**src/rtl/booth_mult.sv**
```systemverilog
// booth_mult: iterative radix-2 Booth signed 32x32 multiplier.
// Drives an external 32-bit adder each RUN cycle and folds its sum back into
// the 65-bit product register {HI, LO, q_1} with an arithmetic right shift.
module booth_mult (
    input  logic        clock,
    input  logic        resetn,
    input  logic        ctrl_MULT,
    input  logic [31:0] data_operandA,
    input  logic [31:0] data_operandB,
    output logic [31:0] data_result,
    output logic        data_exception,
    output logic        data_resultRDY,
    output logic [31:0] add_a,
    output logic [31:0] add_b,
    output logic        add_cin,
    input  logic [31:0] add_sum,
    input  logic        add_overflow
);

    typedef enum logic [1:0] {
        IDLE = 2'd0,
        RUN  = 2'd1,
        DONE = 2'd2
    } state_t;

    state_t      r_state;
    logic [31:0] r_m;
    logic [31:0] r_hi;
    logic [31:0] r_lo;
    logic        r_q1;
    logic [4:0]  r_cnt;
    logic [31:0] r_result;
    logic        r_exc;
    logic        r_rdy;

    logic        w_sign;
    logic [31:0] w_hi_nxt;
    logic [31:0] w_lo_nxt;
    logic        w_exc_nxt;

    // Adder operand select from registered state only; zero outside RUN
    always_comb begin
        add_a   = 32'd0;
        add_b   = 32'd0;
        add_cin = 1'b0;
        if (r_state == RUN) begin
            add_a = r_hi;
            case ({r_lo[0], r_q1})
                2'b01: begin
                    add_b   = r_m;
                end
                2'b10: begin
                    add_b   = ~r_m;
                    add_cin = 1'b1;
                end
                default: begin
                    add_b   = 32'd0;
                end
            endcase
        end
    end

    // The adder's sign bit is wrong on overflow; XOR restores the true
    // 33-bit sign so the arithmetic shift stays exact for -2^31 operands.
    assign w_sign    = add_sum[31] ^ add_overflow;
    assign w_hi_nxt  = {w_sign, add_sum[31:1]};
    assign w_lo_nxt  = {add_sum[0], r_lo[31:1]};
    assign w_exc_nxt = (w_hi_nxt != {32{w_lo_nxt[31]}});

    // Control FSM, product register update and registered result outputs
    always_ff @(posedge clock or negedge resetn) begin
        if (!resetn) begin
            r_state  <= IDLE;
            r_m      <= 32'd0;
            r_hi     <= 32'd0;
            r_lo     <= 32'd0;
            r_q1     <= 1'b0;
            r_cnt    <= 5'd0;
            r_result <= 32'd0;
            r_exc    <= 1'b0;
            r_rdy    <= 1'b0;
        end else begin
            case (r_state)
                RUN: begin
                    r_hi  <= w_hi_nxt;
                    r_lo  <= w_lo_nxt;
                    r_q1  <= r_lo[0];
                    r_cnt <= r_cnt + 5'd1;
                    if (r_cnt == 5'd31) begin
                        r_state  <= DONE;
                        r_result <= w_lo_nxt;
                        r_exc    <= w_exc_nxt;
                        r_rdy    <= 1'b1;
                    end
                end
                default: begin
                    // IDLE and DONE both accept a new start
                    r_rdy <= 1'b0;
                    if (ctrl_MULT) begin
                        r_state <= RUN;
                        r_m     <= data_operandA;
                        r_hi    <= 32'd0;
                        r_lo    <= data_operandB;
                        r_q1    <= 1'b0;
                        r_cnt   <= 5'd0;
                    end else begin
                        r_state <= IDLE;
                    end
                end
            endcase
        end
    end

    assign data_result    = r_result;
    assign data_exception = r_exc;
    assign data_resultRDY = r_rdy;

endmodule

```
**config.mk**
```make
export PLATFORM = asap7
export DESIGN_NAME = booth_mult
export DESIGN_NICKNAME = d
export VERILOG_FILES = /design/src/rtl/booth_mult.sv
export SDC_FILE = /design/constraint.sdc
export NUM_CORES = 1
export LEC_CHECK = 0
export BUFFER_PORTS_ARGS = -buffer_cell BUFx4_ASAP7_75t_R
export CAP_MARGIN = 20
export CORE_ASPECT_RATIO = 1.4
export CORE_MARGIN = 1
export CORE_UTILIZATION = 30
export CORNER = WC
export CTS_CLUSTER_SIZE = 30
export DETAILED_ROUTE_END_ITERATION = 6
export PLACE_DENSITY = 0.49
export SLEW_MARGIN = 30
export SYNTH_ARGS = -nofsm -noshare
export SYNTH_HDL_FRONTEND = slang
export SYNTH_SLANG_ARGS = --single-unit
```
**constraint.sdc**
```tcl
# times in ps, capacitances in fF
create_clock -name clock -period 500 [get_ports clock]
set_input_delay 25 -clock clock [delete_from_list [all_inputs] [get_ports clock]]
set_output_delay 25 -clock clock [all_outputs]
set_load 0.5 [all_outputs]
```
==> results of run 1 <==
-- cell families (layout without fill, tap and decap cells) --
group | after synthesis | in the layout | synth area share (%)
compound gates | 237 | 237 | 23.8
simple gates | 237 | 238 | 21.5
xor+xnor | 1 | 1 | 0.148
other cells | 1 | 137 | 0.0405
flops | 137 | 137 | 48.1
buf+inv | 99 | 472 | 6.41
-- state kept, by name (all words and copies together) (netlist names) --
name	flops
r_hi	32
r_cnt	5
r_state	1
r_m	32
data_result	32
r_q1	1
data_exception	1
r_lo	32
data_resultRDY	1
-- power breakdown --
| group | total [mW] | internal (mW) | switching, mW |
|---|---|---|---|
| combinational | 0.698 | 0.432 | 0.265 |
| clock | 0.328 | 0.208 | 0.120 |
| sequential | 0.539 | 0.424 | 0.114 |
-- stage by stage --
stage	worst slack (ps)	utilization, %	cells	area (um^2)
floorplan	117	-	848	114
global placement	54.2	38.8	1179	137
detailed placement	46.9	38.8	1179	137
CTS	0.781	44.4	1385	157
global route	3.02	44.4	1386	157
finish	19.8	44.4	1386	157
-- routing by layer --
layer  vias up  part of all wire [%]
M6           0                     0
M4         115                   7.2
M1        3264                     -
M5           0                   4.3
M7           -                     0
M3         380                    52
M2        4745                    37
-- tightest hold or removal path, stage by stage --
cell and delay, ps:
BUFx2 23, BUFx4 37, BUFx2 28, AO21x1 29
-- area by class of cell --
cell class,count,share of cell area (%)
sequential,137,33.0
multi-input combinational,476,31.4
timing repair buffer,398,23.1
clock buffer,23,3.89
tie,137,3.81
tap,164,3.04
inverter,42,1.22
clock inverter,9,0.491
-- worst min path at each step --
stage / startpoint / to / cells after the start
6_report: data_operandA[24] / r_m[24] / 4
5_1_grt: data_operandA[24] / r_m[24] / 4
4_1_cts: data_operandA[25] / r_m[25] / 4
3_5_place_dp: resetn / r_hi[10] / 1
3_3_place_gp: resetn / r_hi[10] / 1
2_1_floorplan: resetn / data_exception / 0
-- timing repair --
action                                  4_1_cts  5_1_grt
setup buffers                                 1        1
hold endpoints to repair                    180        0
endpoints found under the setup margin       50       37
hold buffers                                172        0
cloned                                        1        0
pin swaps                                     1        0
-- cell usage after synthesis (3+ instances only) --
master         n  area, um^2
DFFASRHQNx1  137        51.9
NOR2x1        95        8.31
OA21x2        65        6.63
AOI21x1       63        7.35
BUFx2         45        3.28
INVx1         40        1.75
AND3x1        38        3.32
AO21x1        38        3.32
OAI21x1       36        4.20
NAND2x1       32        2.80
OA211x2       32        3.73
AND2x4        29        4.23
OR3x1         10       0.875
OR4x1          9       0.919
AND2x2         7       0.612
BUFx3          5       0.437
NOR3x1         5       0.802
AND4x1         4       0.408
BUFx12f        3       0.787
OR2x2          3       0.262
==> impl_metrics.env, run 1 <==
export IMPL_fin_crit_ps=480
export IMPL_worst_setup_path_start_kind="flop"
export IMPL_ant_nets=0
export IMPL_synthDistinctLibCells=32
export IMPL_final_common_cell="BUFx4"
export IMPL_drv_cap=0
export IMPL_m4_usage_pct=2.66
export IMPL_viasPerCell=6.14
export IMPL_path_buf_inv=3
export IMPL_routed_wl_m3_um=1430
export IMPL_worst_path_stages=5
export IMPL_die_h_um=24.5
export IMPL_fin_skew_ps=7.85
export IMPL_maxSlewHeadroom_pct=35.2
export IMPL_grt_max_degree=83
export IMPL_overflow=0
export IMPL_crit_path_start="data_resultRDY"
export IMPL_synth_area_per_cell_um2=0.152
export IMPL_place_hpwl_um=1880
export IMPL_critical_path_max_stage_delay_ps=127
export IMPL_dr_wl_m4_um=200
export IMPL_layout_common_cells="BUFx4 (196), BUFx2 (180), DFFASRHQNx1 (137), TIEHIx1 (137), NOR2x1 (95)"
export IMPL_end_kind="output port"
export IMPL_setup_viol_count_final=0
export IMPL_m2Wirelength_um=1020
export IMPL_wl_um=2770
export IMPL_io_buffers=198
export IMPL_r2r_end="data_result[24]"
export IMPL_crit_required_ps=475
export IMPL_core_area_um2=354
export IMPL_drv_slew=0
export IMPL_ys_seq_area_share_pct=48.1
export IMPL_r2r_start="r_cnt[1]"
export IMPL_areaGrowthSynthToFinish_pct=45.5
export IMPL_pin_count=199
export IMPL_cts_buffers=17
export IMPL_power_density_nw_per_um2=9960
export IMPL_tightestPinTransition_ps=207
export IMPL_dr_first_iter_drc_count=153
export IMPL_route_detailed_drc=0
export IMPL_clk_root_buffer_cell="BUFx8"
export IMPL_critPathMaxFanout=16
export IMPL_fp_dieW_um=18.0
export IMPL_start_util_pct=30.5
export IMPL_p_leak_nw=1730
export IMPL_cp_common_cell="BUFx6f"
export IMPL_clkTransAtPathRegs_ps=19
export IMPL_slowest_stage="DFFASRHQNx1"
export IMPL_use_m2_pct=16.4
export IMPL_grtUsagem3_pct=16.4
export IMPL_critPathTopFamily="buffers and inverters"
export IMPL_vias=8504
export IMPL_critical_path_cell_chain="NAND2x2 > BUFx6f > BUFx6f > NOR2x1 > BUFx4"
export IMPL_grt_pass1_wl_um=4350
export IMPL_multi_input_area_um2=49.4
export IMPL_max_clock_path_buffers=2
export IMPL_synth_cells=712
export IMPL_cts_sinks=137
export IMPL_cts_tree="done"
export IMPL_status="completed"
export IMPL_rows=82
export IMPL_crit_type="reg2out"
export IMPL_clk_insertion_delay_late_ps=112
export IMPL_fmax_mhz=2080
export IMPL_drive_above_1_share_pct=46.9
export IMPL_synth_area_um2=108
export IMPL_dr_pass1_iters=4
export IMPL_r2r_setup_slack_ps=43
export IMPL_track_usage_pct=7.83
export IMPL_regArea_um2=51.9
export IMPL_htree_levels=4
export IMPL_period_share_pct=96.0
export IMPL_nFillCells=1850
export IMPL_nets=1309
export IMPL_yosysWarnings=1
export IMPL_fin_tns_setup_ps=0
export IMPL_r2r_worst_path_cells=5
export IMPL_ys_ff_latch=137
export IMPL_top_usage_layer="M3"
export IMPL_grt_pass1_vias=8312
export IMPL_antennaDiodeCount=0
export IMPL_arrival_ps=455
export IMPL_whs_ps=6.63
export IMPL_ir_worst_vdd_v=0.00404
export IMPL_hp_class="in2reg"
export IMPL_gp_congestion=0.526
export IMPL_rsz0062_at_grt="false"
export IMPL_async_flop_share_pct=100
export IMPL_dieArea_um2=441
export IMPL_wl_per_cell_um=2.00
export IMPL_synth_top_flop_cell="DFFASRHQNx1"
export IMPL_hold_violations=0
export IMPL_cp_endpoint="add_a[7]"
export IMPL_power_mw=1.57
No activity file was read; power rests on OpenSTA's default activity.
==> run 2: changes to the inputs <==
--- a/config.mk
+++ b/config.mk
@@ -13,7 +13,6 @@
 export CORNER = WC
 export CTS_CLUSTER_SIZE = 30
 export DETAILED_ROUTE_END_ITERATION = 6
-export PLACE_DENSITY = 0.49
 export SLEW_MARGIN = 30
 export SYNTH_ARGS = -nofsm -noshare
 export SYNTH_HDL_FRONTEND = slang
==> run 2 against run 1 <==
  * Flip-flop and latch count unchanged
  * Wire length is 3.9% lower
  * Final cell count decreased by 0.51%
  * Sequential power about the same
  * Fmax decreased by 0.86%
  * Highest routed layer unchanged
  * Die area is the same
  * First-iteration DRC count is 6.5% higher
  * Critical path type unchanged
  * Power is 0.31% higher
  * Clock skew is 0.92 ps higher
  * Sequential share of layout area increased by 0.074 points
  * Critical endpoint is now add_a[12]
  * Combinational power fell by 1%
  * Clock power rose by 4%
==> impl_metrics.env, run 2 (same netlist as run 1, synthesis figures left out) <==
export IMPL_r2r_start="r_cnt[0]"
export IMPL_layout_common_cells="BUFx4 (196), BUFx2 (180), DFFASRHQNx1 (137), TIEHIx1 (137), NOR2x1 (95)"
export IMPL_critical_path_max_stage_delay_ps=91
export IMPL_ant_nets=0
export IMPL_arrival_ps=459
export IMPL_r2r_worst_path_cells=5
export IMPL_drv_cap=0
export IMPL_cp_endpoint="add_a[12]"
export IMPL_fin_skew_ps=8.77
export IMPL_clkTransAtPathRegs_ps=19
export IMPL_cts_buffers=17
export IMPL_nets=1302
export IMPL_dr_wl_m4_um=222
export IMPL_wl_per_cell_um=1.93
export IMPL_regArea_um2=51.9
export IMPL_power_mw=1.57
export IMPL_overflow=0
export IMPL_cts_tree="done"
export IMPL_dp_cells=1176
export IMPL_rows=82
export IMPL_cts_sinks=137
export IMPL_setup_viol_count_final=0
export IMPL_grt_pass1_vias=8275
export IMPL_viasPerCell=6.20
export IMPL_critical_path_cell_chain="INVx1 > NAND2x2 > BUFx6f > BUFx12f > NOR2x1 > BUFx4"
export IMPL_routed_wl_m3_um=1350
export IMPL_place_ws_ps=56.8
export IMPL_io_buffers=198
export IMPL_fin_tns_setup_ps=0
export IMPL_clk_insertion_delay_late_ps=114
export IMPL_start_util_pct=30.5
export IMPL_multi_input_area_um2=49.3
export IMPL_end_kind="output port"
export IMPL_hp_class="in2reg"
export IMPL_drv_slew=0
export IMPL_critPathMaxFanout=46
export IMPL_fp_dieW_um=18.0
export IMPL_areaGrowthSynthToFinish_pct=45.2
export IMPL_antennaDiodeCount=0
export IMPL_final_util_pct=44.3
export IMPL_pin_count=199
export IMPL_status="completed"
export IMPL_crit_type="reg2out"
export IMPL_tightestPinTransition_ps=182
export IMPL_htree_levels=4
export IMPL_dr_pass1_iters=3
export IMPL_route_detailed_drc=0
export IMPL_dpl_instance_area_um2=136
export IMPL_crit_required_ps=475
export IMPL_die_h_um=24.5
export IMPL_gp_congestion=0.534
export IMPL_r2r_setup_slack_ps=48
export IMPL_wl_um=2670
export IMPL_worst_path_stages=6
export IMPL_vias=8552
export IMPL_maxSlewHeadroom_pct=43.1
export IMPL_slowest_stage="DFFASRHQNx1"
export IMPL_critPathTopFamily="buffers and inverters"
export IMPL_whs_ps=3.67
export IMPL_grt_max_degree=70
export IMPL_dr_first_iter_drc_count=163
export IMPL_fin_crit_ps=484
export IMPL_worst_setup_path_start_kind="flop"
export IMPL_track_usage_pct=7.50
export IMPL_nFillCells=1734
export IMPL_fin_cells=1379
export IMPL_final_common_cell="BUFx4"
export IMPL_core_area_um2=354
export IMPL_path_buf_inv=4
export IMPL_dieArea_um2=441
export IMPL_period_share_pct=96.9
export IMPL_place_hpwl_um=1770
export IMPL_crit_path_start="r_state[0]"
export IMPL_power_density_nw_per_um2=10000
export IMPL_r2r_end="data_exception"
export IMPL_setup_ws_ps=15.6
export IMPL_hold_violations=0
export IMPL_grt_pass1_wl_um=4200
export IMPL_clk_root_buffer_cell="BUFx8"
export IMPL_drive_above_1_share_pct=46.6
export IMPL_m2Wirelength_um=962
export IMPL_max_clock_path_buffers=2
export IMPL_postLayoutCellArea_um2=157
export IMPL_ir_worst_vdd_v=0.00421
export IMPL_p_leak_nw=1700
export IMPL_fmax_mhz=2060
## run 2: report_power, final
part	switching, mW	internal, mW	leakage (nW)
Sequential	0.116	0.424	335
Clock	0.125	0.215	150
Combinational	0.261	0.428	1210
## run 2: repair_timing
action / in CTS / in global routing
gates cloned: 0 / 0
endpoints found under the setup margin: 40 / 53
hold buffers: 170 / 0
setup buffers: 1 / 0
pin swaps: 0 / 1
hold endpoints to repair: 166 / 0
## run 2: tightest hold or removal path: stages
cell,delay [ps]
BUFx5,52
OAI21x1,26
OA21x2,25
## run 2: worst min path at each step
stage / from / end / depth (start not counted)
floorplan: resetn / data_exception / 0
global route: data_operandA[24] / r_m[24] / 4
CTS: ctrl_MULT / r_hi[27] / 3
finish: ctrl_MULT / r_hi[27] / 3
global placement: resetn / r_m[8] / 1
detailed placement: resetn / r_m[8] / 1
## run 2: area by class of cell
type / instances / area share [%]
flip-flops and latches: 137 / 33.1
multi-input cells: 475 / 31.4
repair buffers: 392 / 22.6
clock buffers: 22 / 3.95
tie cells: 137 / 3.82
well taps: 164 / 3.05
inverters: 42 / 1.22
clock inverters: 10 / 0.874
## run 2: metal layers
metal  part of all wire (%)  global-route usage [%]
M2                       36                    15.7
M4                      8.3                    2.41
M6                        0                       0
M5                      4.9                    2.96
M3                       51                    15.7
M7                        0                       0
==> run 3: changes to the inputs <==
--- a/config.mk
+++ b/config.mk
@@ -13,6 +13,7 @@
 export CORNER = WC
 export CTS_CLUSTER_SIZE = 30
 export DETAILED_ROUTE_END_ITERATION = 6
+export MAX_ROUTING_LAYER = M5
 export SLEW_MARGIN = 30
 export SYNTH_ARGS = -nofsm -noshare
 export SYNTH_HDL_FRONTEND = slang
==> run 3 against run 2 <==
  * Non-clock buffer count is 8 higher
  * Core utilization grew 0.29 points
  * Clock skew shrank 0.42 ps
  * Final cell count grew 0.58%
  * Largest cell class unchanged
  * Power grew 0.28%
  * Register-to-register slack better by 3 ps
  * Wire length increased by 1.8%
==> impl_metrics.env, run 3 (same netlist as run 1, synthesis figures left out) <==
export IMPL_track_usage_pct=9.97
export IMPL_clk_root_buffer_cell="BUFx8"
export IMPL_wl_um=2710
export IMPL_critical_path_max_stage_delay_ps=106
export IMPL_antennaDiodeCount=0
export IMPL_overflow=0
export IMPL_dr_pass1_iters=4
export IMPL_setup_viol_count_final=0
export IMPL_final_common_cell="BUFx4"
export IMPL_ant_nets=0
export IMPL_worst_setup_path_start_kind="flop"
export IMPL_ir_worst_vdd_v=0.00376
export IMPL_fmax_mhz=2080
export IMPL_dieArea_um2=441
export IMPL_max_clock_path_buffers=2
export IMPL_arrival_ps=457
export IMPL_route_detailed_drc=0
export IMPL_worst_path_stages=5
export IMPL_tightestPinTransition_ps=179
export IMPL_drive_above_1_share_pct=47.0
export IMPL_nets=1310
export IMPL_hold_violations=0
export IMPL_regArea_um2=51.9
export IMPL_layout_common_cells="BUFx4 (196), BUFx2 (186), DFFASRHQNx1 (137), TIEHIx1 (137), NOR2x1 (95)"
export IMPL_grt_pass1_vias=8346
export IMPL_viasPerCell=6.15
export IMPL_start_util_pct=30.5
export IMPL_hp_class="in2reg"
export IMPL_path_buf_inv=3
export IMPL_period_share_pct=96.3
export IMPL_maxSlewHeadroom_pct=44.0
export IMPL_hold_depth=3
export IMPL_vias=8532
export IMPL_fp_dieW_um=18.0
export IMPL_pin_count=199
export IMPL_cts_buffers=17
export IMPL_dr_max_layer_used="M5"
export IMPL_m2Wirelength_um=979
export IMPL_power_density_nw_per_um2=9970
export IMPL_die_h_um=24.5
export IMPL_gp_congestion=0.600
export IMPL_p_leak_nw=1710
export IMPL_fin_tns_setup_ps=0
export IMPL_areaGrowthSynthToFinish_pct=46.2
export IMPL_fin_skew_ps=8.34
export IMPL_rows=82
export IMPL_drv_cap=0
export IMPL_place_hpwl_um=1830
export IMPL_r2r_worst_path_cells=5
export IMPL_status="completed"
export IMPL_cts_tree="done"
export IMPL_whs_ps=4.05
export IMPL_drv_slew=0
export IMPL_grt_pass1_wl_um=4270
export IMPL_critPathMaxFanout=38
export IMPL_wl_per_cell_um=1.96
export IMPL_critical_path_cell_chain="INVx2 > BUFx5 > NOR3x1 > OA21x2 > BUFx4"
export IMPL_routed_wl_m3_um=1390
export IMPL_nFillCells=1788
export IMPL_end_kind="output port"
export IMPL_critPathTopFamily="buffers and inverters"
export IMPL_clkTransAtPathRegs_ps=20
export IMPL_multi_input_area_um2=49.2
export IMPL_core_area_um2=354
export IMPL_htree_levels=4
export IMPL_slowest_stage="DFFASRHQNx1"
export IMPL_crit_type="reg2out"
export IMPL_io_buffers=198
export IMPL_rsz0062_at_grt="false"
export IMPL_dr_first_iter_drc_count=168
export IMPL_crit_required_ps=475
export IMPL_clk_insertion_delay_late_ps=114
export IMPL_cts_sinks=137
export IMPL_dr_wl_m4_um=208
export IMPL_grt_max_degree=68
export IMPL_fin_crit_ps=482
==> run 3: repair_timing <==
| item | in CTS | in global routing |
|---|---|---|
| endpoints found under the hold margin | 165 | 0 |
| hold buffers | 176 | 0 |
| pin swaps | 0 | 0 |
| setup endpoints to repair | 37 | 39 |
| setup buffers | 1 | 1 |
==> run 3: where the power goes <==
| group | internal [mW] | switching (mW) | total, mW |
|---|---|---|---|
| sequential | 0.424 | 0.116 | 0.540 |
| clock | 0.201 | 0.136 | 0.337 |
| combinational | 0.434 | 0.263 | 0.698 |
==> run 3: cell type report <==
cell class / count / share of cell area, %
multi-input combinational: 475 / 31.2
tap: 164 / 3.03
clock inverter: 14 / 1.52
clock buffer: 18 / 3.49
tie: 137 / 3.80
sequential: 137 / 32.9
timing repair buffer: 400 / 22.9
inverter: 42 / 1.22
==> run 3: routing by layer <==
metal / GRT usage (%) / vias up
M2: 15.7 / 4712
M6: - / 0
M1: - / 3265
M5: 3.18 / 0
M7: - / -
M3: 16.1 / 430
M4: 2.33 / 125
==> run 3: path summary, 6_finish.rpt <==
kind	from	end	slack [ps]
max	r_lo[0]	add_b[30]	18
min	ctrl_MULT	r_lo[21]	4
max reg2reg	r_cnt[0]	data_exception	51
min reg2reg	r_lo[8]	data_result[7]	83
max in group asynchronous	resetn	data_result[24]	398
min in group asynchronous	resetn	r_hi[26]	14
==> run 3: worst min-delay path: stages <==
cell,delay (ps)
BUFx5,41
OA211x2,52
AOI21x1,11
==> run 3: through the flow <==
step / instance area (um^2) / power (mW) / setup WS [ps] / util (%) / instances
floorplan: 114 / 0.967 / 117 / - / 848
global placement: 136 / 1.21 / 62.7 / 38.6 / 1177
detailed placement: 136 / 1.22 / 62.4 / 38.6 / 1177
CTS: 158 / 1.59 / 1.47 / 44.6 / 1386
global route: 158 / 1.64 / 2.21 / 44.6 / 1387
finish: 158 / 1.57 / 18.3 / 44.6 / 1387
